===== config.mk =====
export PLATFORM = ihp-sg13g2
export DESIGN_NAME = touch_debounce_encoder
export DESIGN_NICKNAME = d
export VERILOG_FILES = /design/src/rtl/touch_debounce_encoder.sv
export SDC_FILE = /design/constraint.sdc
export NUM_CORES = 1
export LEC_CHECK = 0
export ABC_AREA = 1
export BUFFER_PORTS_ARGS = -buffer_cell sg13g2_buf_2
export CAP_MARGIN = 20
export CELL_PAD_IN_SITES_DETAIL_PLACEMENT = 1
export CELL_PAD_IN_SITES_GLOBAL_PLACEMENT = 1
export CORE_ASPECT_RATIO = 0.75
export CORE_MARGIN = 20
export CORE_UTILIZATION = 42
export CTS_CLUSTER_DIAMETER = 200
export CTS_CLUSTER_SIZE = 4
export DETAILED_ROUTE_END_ITERATION = 10
export HOLD_SLACK_MARGIN = 0.05
export PLACE_DENSITY = 0.82
export SLEW_MARGIN = 15
export SYNTH_ARGS = -nofsm -noshare
export SYNTH_HDL_FRONTEND = slang
export SYNTH_SLANG_ARGS = --single-unit

===== constraint.sdc =====
create_clock -name CLK -period 1.15 [get_ports CLK]
set_input_delay 0.0575 -clock CLK [delete_from_list [all_inputs] [get_ports CLK]]
set_output_delay 0.0575 -clock CLK [all_outputs]
set_load 0.1 [all_outputs]

===== src/rtl/touch_debounce_encoder.sv =====
// Touch pad front end: synchronises and debounces N_CH raw pad levels,
// encodes the active pad as (index + 1) and emits press, release and
// long-press pulses. Every output comes straight from a flop.
module touch_debounce_encoder #(
  parameter int N_CH       = 4,
  parameter int OUT_W      = 4,
  parameter int DB_CYCLES  = 16,
  parameter int LONG_CYC   = 1000,
  parameter int MULTI_MODE = 0
) (
  input  logic              CLK,
  input  logic              RST,
  input  logic [N_CH-1:0]   TOUCH_IN,
  output logic [OUT_W-1:0]  TOUCH_OUT,
  output logic              TOUCH_VALID,
  output logic              TOUCH_REL,
  output logic              TOUCH_LONG,
  output logic [N_CH-1:0]   TOUCH_DB
);

  // Debounce counter only has to reach DB_CYCLES-1 before the level flips.
  localparam int DB_W = (DB_CYCLES > 1) ? $clog2(DB_CYCLES) : 1;
  localparam logic [DB_W-1:0] DB_LAST = DB_W'(DB_CYCLES - 1);
  localparam logic [DB_W-1:0] DB_ONE  = DB_W'(1);

  // Hold counter saturates at LONG_CYC; a zero LONG_CYC disables long-press.
  localparam int  HOLD_W  = (LONG_CYC > 0) ? $clog2(LONG_CYC + 1) : 1;
  localparam bit  LONG_EN = (LONG_CYC > 0);
  localparam logic [HOLD_W-1:0] HOLD_MAX  = HOLD_W'(LONG_CYC);
  localparam logic [HOLD_W-1:0] HOLD_LAST = HOLD_W'((LONG_CYC > 0) ? (LONG_CYC - 1) : 0);
  localparam logic [HOLD_W-1:0] HOLD_ONE  = HOLD_W'(1);

  // Parameter sanity: the code must be able to represent every pad index + 1.
  if (N_CH < 1 || N_CH > 32) begin : g_bad_nch
    $error("touch_debounce_encoder: N_CH must be in 1..32");
  end
  if ((64'd1 << OUT_W) <= 64'(N_CH)) begin : g_bad_outw
    $error("touch_debounce_encoder: 2**OUT_W must exceed N_CH");
  end
  if (DB_CYCLES < 1) begin : g_bad_db
    $error("touch_debounce_encoder: DB_CYCLES must be >= 1");
  end

  typedef enum logic [0:0] {
    ST_IDLE   = 1'b0,
    ST_ACTIVE = 1'b1
  } state_t;

  logic [N_CH-1:0]   sync1_r;
  logic [N_CH-1:0]   sync2_r;
  logic [N_CH-1:0]   db_r;
  logic [DB_W-1:0]   db_cnt_r [N_CH];

  logic [OUT_W-1:0]  first_s;
  logic              found_s;
  logic              multi_s;
  logic [OUT_W-1:0]  code_s;

  state_t            state_r;
  state_t            state_n;
  logic [OUT_W-1:0]  out_r;
  logic [OUT_W-1:0]  out_n;
  logic [HOLD_W-1:0] hold_r;
  logic [HOLD_W-1:0] hold_n;
  logic              valid_r;
  logic              valid_n;
  logic              rel_r;
  logic              rel_n;
  logic              long_r;
  logic              long_n;

  // Two-flop synchroniser plus per-pad stability counter and debounced level.
  always_ff @(posedge CLK) begin
    if (RST) begin
      sync1_r <= '0;
      sync2_r <= '0;
      db_r    <= '0;
      for (int i = 0; i < N_CH; i++) begin
        db_cnt_r[i] <= '0;
      end
    end else begin
      sync1_r <= TOUCH_IN;
      sync2_r <= sync1_r;
      for (int i = 0; i < N_CH; i++) begin
        if (sync2_r[i] != db_r[i]) begin
          if (db_cnt_r[i] == DB_LAST) begin
            db_r[i]     <= ~db_r[i];
            db_cnt_r[i] <= '0;
          end else begin
            db_cnt_r[i] <= db_cnt_r[i] + DB_ONE;
          end
        end else begin
          db_cnt_r[i] <= '0;
        end
      end
    end
  end

  // Priority scan of the debounced pads: lowest set index, plus a multi-touch flag.
  always_comb begin
    first_s = '0;
    found_s = 1'b0;
    multi_s = 1'b0;
    for (int i = 0; i < N_CH; i++) begin
      multi_s = multi_s | (db_r[i] & found_s);
      if (db_r[i] && !found_s) begin
        first_s = OUT_W'(i + 1);
        found_s = 1'b1;
      end else begin
        first_s = first_s;
      end
    end
    if (multi_s && (MULTI_MODE == 0)) begin
      code_s = '0;
    end else begin
      code_s = first_s;
    end
  end

  // Next-state and pulse generation; pulses are exclusive by construction.
  always_comb begin
    state_n = state_r;
    out_n   = out_r;
    hold_n  = hold_r;
    valid_n = 1'b0;
    rel_n   = 1'b0;
    long_n  = 1'b0;
    case (state_r)
      ST_IDLE: begin
        if (code_s != '0) begin
          state_n = ST_ACTIVE;
          out_n   = code_s;
          valid_n = 1'b1;
          hold_n  = '0;
        end else begin
          out_n   = '0;
        end
      end
      ST_ACTIVE: begin
        if (code_s == '0) begin
          state_n = ST_IDLE;
          out_n   = '0;
          rel_n   = 1'b1;
          hold_n  = '0;
        end else if (code_s != out_r) begin
          // Direct pad change: new press event, long-press re-armed.
          out_n   = code_s;
          valid_n = 1'b1;
          hold_n  = '0;
        end else if (hold_r != HOLD_MAX) begin
          hold_n = hold_r + HOLD_ONE;
          if (LONG_EN && (hold_r == HOLD_LAST)) begin
            long_n = 1'b1;
          end else begin
            long_n = 1'b0;
          end
        end else begin
          hold_n = hold_r;
        end
      end
      default: begin
        state_n = ST_IDLE;
        out_n   = '0;
        hold_n  = '0;
      end
    endcase
  end

  // FSM state, code and pulse registers.
  always_ff @(posedge CLK) begin
    if (RST) begin
      state_r <= ST_IDLE;
      out_r   <= '0;
      hold_r  <= '0;
      valid_r <= 1'b0;
      rel_r   <= 1'b0;
      long_r  <= 1'b0;
    end else begin
      state_r <= state_n;
      out_r   <= out_n;
      hold_r  <= hold_n;
      valid_r <= valid_n;
      rel_r   <= rel_n;
      long_r  <= long_n;
    end
  end

  assign TOUCH_OUT   = out_r;
  assign TOUCH_VALID = valid_r;
  assign TOUCH_REL   = rel_r;
  assign TOUCH_LONG  = long_r;
  assign TOUCH_DB    = db_r;

endmodule


==> metrics.cfg, run 1 <==
[route]
drt_iter0_drc = 65
metal4_length_um = 98
routed_wl_mm = 7.195
wl_per_cell_um = 19.50
dr_wl_metal3_mm = 2.917
vias_per_cell = 4.916
drc = 0
wl_metal2_mm = 4.180
drt_first_pass_iters = 4
num_vias = 1814
antenna_left = 0

[setup_path]
crit_fanout = 6
cp.required_ns = 1.26
max_stage_delay_ns = 0.21
crit_family = simple AND/OR/NAND/NOR gates
crit_chain = nand2_2 -> buf_1 -> nand3_1 -> nand2_1 -> nand2_2 -> nor2_2 -> nand3_1 -> nor2b_2 -> buf_8 -> nand4_1 -> a21oi_2
crit_slowest_cell = dfrbpq_2
critPathArrivalTime_ns = 1.46
path_class = reg -> reg
path_buf_inv = 2
start_kind = flop
end_kind = flop

[global_routing]
overflow = 0
antenna_found_initial = 0
grt_start_max_net_pins = 9
grt_pass1_vias = 1994
track_usage_pct = 5.724
grt_pass1_wl_mm = 12.00

[finish]
post-route-util_pct = 58.01
finalNetCount = 371
num_antenna_cells = 0
drive_above_1_share_pct = 18.43
area_growth_pct = 31.61
n_fill_cell = 623
layout_commonest_cell = buf_1
final-instance-count-excl-fill = 369
final_cell_mix = buf_1 (49), tiehi (45), dfrbpq_1 (41), inv_1 (35), nor2_1 (29)

[timing]
setup_slack_ns = -0.1948
period_minus_slack_ns = 1.345
drv_fanout = 0
fin_crit_sh_pct = 116.9
fmax_mhz = 743.6
fin_tns_setup_ns = -1.657
hold_viol = 0
setup_viol = 11
slew_headroom_pct = 91.23
finalMaxSlewViolations = 0
tightest_slew_ns = 0.2198
clock-skew-final_ns = 0.01185
rsz0062_at_grt = yes

[pwr]
power_density_mw_per_mm2 = 569.8
power_leakage_nw = 208.4
total_power_mw = 2.897
max-vdd-ir-drop_mv = 6.626

[cts]
clk_latency_ns = 0.24
clk_pin_slew_ns = 0.05
cts_tree = built
root_buffer = buf_4
cts_buffer_depth = 2
numCtsBuffers = 9
clock-sinks = 45
htreeDepth = 3

[floorplanning]
initial_core_util_pct = 44.08
coreArea_mm2 = 0.008764
ios = 17
die_height_um = 123.1
n_tap_cell = 0
die-area_mm2 = 0.01855
rows = 21
die_w_um = 150.7

[synthesis]
post_synth_inst_count = 242
synth.yosys.seq_area_share_pct = 57.07
synth-seq-cells = 45
yosys_warnings = 1
synth_largest_area_cell = dfrbpq_1
ys.flop_type = dfrbpq_1
avgSynthCellArea_um2 = 15.96
synthesis.area_mm2 = 0.003863
yosysTopAreaCellShare_pct = 57.07
yosysUniqueCellTypes = 25
yosys-top-cells-area = dfrbpq_1 (57%), nand2_1 (6.2%), nor2_1 (6.2%)

[min_path]
holdCritPathClass = in -> reg

[placed_design]
pre_cts_ws_ns = -0.2252
port_buffers = 15
gp_congestion = 0.4741
placed_cells = 339
dp_hpwl_mm = 4.851

[status]
outcome = finished with violations
violations = negative setup slack

[job]
cap_violations = 0

## power breakdown
group / internal (mW) / switching, mW / total, mW
clock network: 0.325 / 0.372 / 0.697
logic: 0.0252 / 0.0438 / 0.0690
registers: 2.13 / 0.00464 / 2.13
## cell families after synthesis
| kind of cell | after synthesis | synth area share (%) |
|---|---|---|
| other cells | 2 | 0.3758 |
| simple gates | 120 | 26.16 |
| compound gates | 25 | 5.871 |
| xor+xnor | 12 | 4.509 |
| flops | 45 | 57.07 |
| buf+inv | 38 | 6.012 |
## worst paths after layout
kind | start | endpoint | slack [ns] | cells after the start
setup / recovery | TOUCH_DB[1] | hold_r[0] | -0.19 | 11
hold / removal | RST | TOUCH_LONG | 0.07 | 3
setup reg to reg | TOUCH_DB[1] | hold_r[0] | -0.19 | 11
hold reg to reg | sync1_r[0] | sync2_r[0] | 0.26 | 1
## synthesized netlist by cell type, types with 3 or more instances
cell type and number:
a21oi_1 18, buf_1 4, dfrbpq_1 45, inv_1 33, nand2_1 33, nand2_2 3
nand2b_1 5, nand3_1 13, nand4_1 7, nor2_1 33, nor2b_1 9, nor3_1 10
o21ai_1 7, xnor2_1 6, xor2_1 6
## area by class of cell
type | count | area [um^2] | area share, %
clock buffers | 12 | 152.4 | 2.998
clock inverters | 3 | 16.33 | 0.3212
inverters | 33 | 181.4 | 3.569
multi-input cells | 157 | 1515 | 29.80
flip-flops and latches | 45 | 2212 | 43.50
tie cells | 46 | 333.8 | 6.567
repair buffers | 73 | 673.1 | 13.24
## metal layers
| layer | part of all wire (%) | track usage [%] | vias up |
|---|---|---|---|
| Metal2 | 58 | 14.63 | 782 |
| Metal3 | 41 | 8.820 | 19 |
| Metal1 | - | - | 1013 |
| Metal5 | 0 | 0 | - |
| Metal4 | 1.4 | 0 | 0 |
## repair_timing
| action | CTS | global route |
|---|---|---|
| hold buffers | 5 | 0 |
| hold endpoints to repair | 5 | 0 |
| gates resized for setup | 13 | 17 |
| setup buffers | 9 | 6 |
| setup endpoints to repair | 10 | 12 |
| pin swaps | 12 | 7 |
## flip-flops by register name, summed over array words and instances (netlist names)
name         count
TOUCH_LONG       1
db_cnt_r        16
sync2_r          4
TOUCH_VALID      1
sync1_r          4
TOUCH_DB         4
hold_r          10
state_r          1
TOUCH_OUT        3
TOUCH_REL        1
## metrics by stage
stage / instance area, um^2 / hold slack [ns]
after floorplan: 4189 / 0.1476
after global placement: 4636 / 0.2116
after detailed placement: 4636 / 0.2123
after CTS: 4999 / 0.06267
after global routing: 5084 / 0.05634
final: 5084 / 0.06551
## worst register-to-register path, stage delays in order (launching register included)
cell      delay [ns]
dfrbpq_2        0.21
nand2_2         0.06
buf_1           0.09
nand3_1         0.13
nand2_1         0.08
nand2_2         0.06
nor2_2          0.06
nand3_1         0.10
nor2b_2         0.12
buf_8           0.11
nand4_1         0.13
a21oi_2         0.08
Note: power is estimated with default switching activity, not from simulation.
==> inputs of run 2 (changes only) <==
Settings changed: ABC_AREA 1 to unset, CORE_UTILIZATION 42 to 44, PLACE_DENSITY 0.82 to 0.83.
==> run 2 against run 1 <==
Effect of this change: the run still ends with negative setup slack unresolved; non-clock buffer count rose by 13; clock power barely moved; count of clock-buffer cells in the layout rose by 1; worst hold slack improved by 0.083 ns; critical endpoint is now hold_r[9].
==> metrics.cfg, run 2 <==
[setup_path]
cp.required_ns = 1.26
crit_chain = buf_1 -> nand2_1 -> nor3_1 -> a221oi_1 -> buf_1 -> nor3_2 -> buf_8 -> a21oi_1 -> o21ai_1
crit_fanout = 7
start_kind = flop
max_stage_delay_ns = 0.23
path_class = reg -> reg
crit_slowest_cell = dfrbpq_2
r2r_end = hold_r[9]
r2r_start = TOUCH_DB[3]
end_kind = flop
cp_common_cell = buf_1
r2r_setup_slack_ns = -0.36
critPathArrivalTime_ns = 1.63
r2r.worst_path.cells = 9

[synthesis]
synth-seq-cells = 45
post_synth_inst_count = 211
synthesis.area_mm2 = 0.003952
synth_largest_area_cell = dfrbpq_1
yosysUniqueCellTypes = 34
synthTopCellsByCount = dfrbpq_1 (45), nor2_1 (22), nand2_1 (15)
yosys-top-cells-area = dfrbpq_1 (56%), xor2_1 (4.4%), nor2_1 (4.0%)
yosys_warnings = 1
ys.flop_type = dfrbpq_1
synth.yosys.seq_area_share_pct = 55.79
synth.most_common_cell = dfrbpq_1
avgSynthCellArea_um2 = 18.73
yosysTopAreaCellShare_pct = 55.79

[placed_design]
place_area_mm2 = 0.004565
gp_congestion = 0.4742
dp_hpwl_mm = 5.011
pre_cts_ws_ns = -0.2120
port_buffers = 15

[timing]
rsz0062_at_grt = yes
tightest_slew_ns = 0.3112
setup_slack_ns = -0.3640
period_minus_slack_ns = 1.514
drv_fanout = 0
clock-skew-final_ns = 0.01100
holdWs_ns = 0.1489
setup_viol = 14
fin_crit_sh_pct = 131.7
slew_headroom_pct = 87.59
hold_viol = 0
finalMaxSlewViolations = 0
fmax_mhz = 660.5

[finish]
regMostFlops = db_cnt_r
drive_above_1_share_pct = 18.62
num_antenna_cells = 0
finalNetCount = 350
area_growth_pct = 30.35
layout_commonest_cell = buf_1
final_cell_mix = buf_1 (56), tiehi (45), dfrbpq_1 (40), buf_2 (27), nor2_1 (20)
reg_top3 = db_cnt_r x16, hold_r x10
finalInstanceArea_mm2 = 0.005151
largest_reg_flops = 16

[min_path]
holdCritPathClass = in -> reg
min_to = sync1_r[1]
worstHoldStart = RST
hold_depth = 3

[pwr]
power_density_mw_per_mm2 = 563.1
p_clk_share_pct = 24.0
p_int_mw = 2.487
switchingPower_mw = 0.4127
total_power_mw = 2.900
power_leakage_nw = 202.1
seqPwrFrac_pct = 73.6
p_sw_share_pct = 14.23
max-vdd-ir-drop_mv = 4.329
share_comb_of_total_power_pct = 2.5

[route]
vias_per_cell = 5.536
drt_first_pass_iters = 4
drc = 0
drt_iter0_drc = 120
wl_per_cell_um = 23.81
antenna_left = 0
routed_wl_mm = 8.309
num_vias = 1932

[cts]
numCtsBuffers = 9
cts_buffer_depth = 2
clk_pin_slew_ns = 0.05
htreeDepth = 3
root_buffer = buf_4
cts_tree = built
clk_latency_ns = 0.24
clock-sinks = 45

[global_routing]
grt_pass1_vias = 1812
overflow = 0
antenna_found_initial = 0
grt_start_max_net_pins = 9
grt_pass1_wl_mm = 11.53
track_usage_pct = 5.870

[floorplanning]
initial_core_util_pct = 45.69
n_tap_cell = 0
die-area_mm2 = 0.01824
ios = 17
die_height_um = 122.1
die_w_um = 149.4
coreArea_mm2 = 0.008649
rows = 21

[job]
cap_violations = 0

[status]
outcome = finished with violations
violations = negative setup slack

==> run 2: changes by cell type after synthesis, moves of 4 or more <==
cell	change
inv_1	-25
nand2_1	-18
nor2_1	-11
nand3_1	-7
a21oi_1	-6
xor2_1	+6
and2_1	+5
nor4_1	+5
mux2_1	+4
nand3b_1	+4
nor3_1	-4
==> run 2: metal layers <==
metal / track usage [%] / vias up / wire [um]
Metal1: - / 982 / -
Metal2: 16.60 / 876 / 4648
Metal3: 8.065 / 71 / 3055
Metal4: 0 / 3 / 572
Metal5: 0 / - / 32
==> run 2: cells by family after synthesis <==
family | after synthesis | synth area share, %
xor+xnor | 19 | 6.979
buf+inv | 17 | 5.372
mux | 5 | 2.342
other cells | 2 | 0.3673
compound gates | 25 | 6.061
simple gates | 98 | 23.09
flops | 45 | 55.79
==> run 2: area by class of cell <==
class	count	area, um^2
clock buffers	13	159.7
clock inverters	3	16.33
fillers	599	3498
inverters	9	50.80
multi-input cells	147	1618
flip-flops and latches	45	2214
tie cells	46	333.8
repair buffers	86	758.4
==> run 2: repair_timing <==
action / in CTS / in global routing
pin swaps: 7 / 10
setup endpoints to repair: 11 / 13
hold buffers: 4 / 0
setup buffers: 21 / 10
gates resized for setup: 7 / 17
hold endpoints to repair: 4 / 0
==> run 2: power groups by stage <==
stage	combinational, mW	sequential (mW)	clock (mW)
4_1_cts	0.0668	2.13	0.715
3_5_place_dp	0.0585	2.16	0
5_1_grt	0.0817	2.13	0.779
3_3_place_gp	0.0575	2.16	0
6_report	0.0723	2.13	0.695
2_1_floorplan	0.0467	2.16	0
==> run 2: how the worst max path moves through the flow <==
stage,depth (start not counted),start,to,slack [ns]
floorplan,7,TOUCH_DB[2],hold_r[3],-0.29
detailed placement,8,TOUCH_DB[1],hold_r[5],-0.21
CTS,9,TOUCH_DB[1],hold_r[3],-0.17
global route,9,TOUCH_DB[3],hold_r[5],-0.45
finish,9,TOUCH_DB[3],hold_r[9],-0.36
global placement,8,TOUCH_DB[1],hold_r[9],-0.12
==> run 2: worst max-delay path, delay by kind of cell (launching register included) <==
family / cells / cell delay [ns]
buffers and inverters: 3 / 0.37
DFF: 1 / 0.23
AOI/OAI and AO/OA: 3 / 0.38
and+or+nand+nor: 3 / 0.42
==> run 2: metrics by stage <==
step	utilization, %	TNS, ns	instances
CTS	57.79	-1.838	341
detailed placement	52.78	-1.757	301
global placement	52.78	-0.8759	301
finish	59.56	-4.119	349
global route	59.56	-5.200	349
floorplan	-	-2.857	255
==> inputs of run 3 (changes only) <==
Settings changed: CORE_UTILIZATION 44 to 52, PLACE_DENSITY 0.83 to 0.92.
Clock period 1.15 ns to 1.9 ns, I/O delays scaled along.
==> run 3 against run 2 <==
Effect of this change: the run now ends clean; clock power shrank 45%; wire length fell by 28%; clock skew down 0.0054 ns; first-iteration DRC count fell by 43%; die area shrank 11%; critical path depth down 1; worst hold slack worse by 0.016 ns; final cell count down 18%; flip-flop and latch count is the same; combinational power shrank 44%; setup slack better by 0.65 ns; critical endpoint unchanged; largest cell class unchanged; largest power group unchanged; highest routed layer is now Metal4.
==> metrics.cfg, run 3 (synthesis gave the netlist of run 2 again) <==
[timing]
fin_tns_setup_ns = 0
rsz0062_at_grt = no
fmax_mhz = 620.7
tightest_slew_ns = 0.3967
period_minus_slack_ns = 1.611
hold_viol = 0
slew_headroom_pct = 84.18
setup_slack_ns = 0.2888
drv_fanout = 0
setup_viol = 0
clock-skew-final_ns = 0.005624
fin_crit_sh_pct = 84.80
finalMaxSlewViolations = 0

[job]
cap_violations = 0

[pwr]
total_power_mw = 1.712
power_density_mw_per_mm2 = 379.0
power_leakage_nw = 158.0
max-vdd-ir-drop_mv = 4.595

[finish]
regMostFlops = db_cnt_r
largest_reg_flops = 16
finalNetCount = 291
finalInstanceArea_mm2 = 0.004518
post-route-util_pct = 62.70
drive_above_1_share_pct = 11.19
reg_top3 = db_cnt_r x16, hold_r x10
final_cell_mix = dfrbpq_1 (45), tiehi (45), nor2_1 (22), buf_2 (16), nand2_1 (15)
area_growth_pct = 14.33
num_antenna_cells = 0

[route]
wl_per_cell_um = 20.80
antenna_left = 0
routed_wl_mm = 5.948
num_vias = 1502
wl_metal2_mm = 3.376
dr_wl_metal3_mm = 2.481
drc = 0
metal4_length_um = 90
vias_per_cell = 5.252
drt_iter0_drc = 69
drt_first_pass_iters = 4

[global_routing]
overflow = 0
track_usage_pct = 5.356
grt_start_max_net_pins = 9
grt_pass1_wl_mm = 9.720
antenna_found_initial = 0
grt_pass1_vias = 1660

[cts]
root_buffer = buf_4
clock-sinks = 45
htreeDepth = 3
cts_buffer_depth = 2
numCtsBuffers = 9
post_cts_resized = 0
cts_tree = built
clk_latency_ns = 0.23
clk_pin_slew_ns = 0.05

[placed_design]
gp_congestion = 0.4853
place_area_mm2 = 0.004306
pre_cts_ws_ns = 0.2813
dp_hpwl_mm = 4.676
port_buffers = 15

[floorplanning]
coreArea_mm2 = 0.007205
rows = 19
die_w_um = 140.7
n_tap_cell = 0
die_height_um = 115.5
initial_core_util_pct = 54.85
ios = 17
die-area_mm2 = 0.01625

[setup_path]
r2r_end = hold_r[9]
r2r.worst_path.cells = 8
end_kind = flop
critPathArrivalTime_ns = 1.72
crit_fanout = 7
r2r_start = TOUCH_DB[2]
path_class = reg -> reg
start_kind = flop
cp.required_ns = 2.01
r2r_setup_slack_ns = 0.29

[min_path]
hold_depth = 3
min_to = state_r
worstHoldStart = RST
holdCritPathClass = in -> reg

[status]
outcome = finished, final reports clean

==> run 3: power breakdown <==
group	total, mW	internal, mW	switching, mW
Clock	0.379	0.179	0.201
Combinational	0.0408	0.0146	0.0262
Sequential	1.29	1.29	0.00379
Total	1.71	1.48	0.231
==> run 3: final cells by class <==
cell class                 count  area, um^2
tie                           46       333.8
fill                         461        2687
inverter                       9       50.80
timing repair buffer          27       261.3
multi-input combinational    147        1520
clock inverter                 3       16.33
sequential                    45        2205
clock buffer                   9       130.6
==> run 3: critical path, stage by stage, from the launching register on <==
cell and delay, ns:
dfrbpq_1 0.26, buf_1 0.18, or3_2 0.13, nand3_1 0.09
a221oi_1 0.36, nor3_2 0.17, buf_1 0.14, a21oi_1 0.09
o21ai_1 0.07
==> run 3: repair_timing <==
item	in CTS	in global routing
hold endpoints to repair	4	0
setup buffers	0	0
endpoints found under the setup margin	0	0
hold buffers	4	0
==> run 3: layer usage <==
| layer | part of all wire [%] | GRT usage (%) | vias up |
|---|---|---|---|
| Metal1 | - | - | 854 |
| Metal4 | 1.5 | 0 | 0 |
| Metal5 | 0 | 0 | - |
| Metal2 | 57 | 13.56 | 620 |
| Metal3 | 42 | 8.442 | 28 |
==> run 3: stage by stage <==
| stage | hold WS [ns] | std cells |
|---|---|---|
| 2_1_floorplan | 0.1851 | 255 |
| 3_3_place_gp | 0.2480 | 270 |
| 3_5_place_dp | 0.2500 | 270 |
| 4_1_cts | 0.1147 | 286 |
| 5_1_grt | 0.1114 | 286 |
| 6_report | 0.1325 | 286 |
==> run 3: how the worst max path moves through the flow <==
stage	startpoint	endpoint	slack, ns	cells after the start
floorplan	TOUCH_DB[2]	hold_r[3]	0.26	7
global placement	TOUCH_DB[2]	hold_r[7]	0.37	8
detailed placement	TOUCH_DB[2]	hold_r[7]	0.28	8
CTS	TOUCH_DB[2]	hold_r[7]	0.27	8
global route	TOUCH_DB[2]	hold_r[7]	0.15	8
finish	TOUCH_DB[2]	hold_r[9]	0.29	8
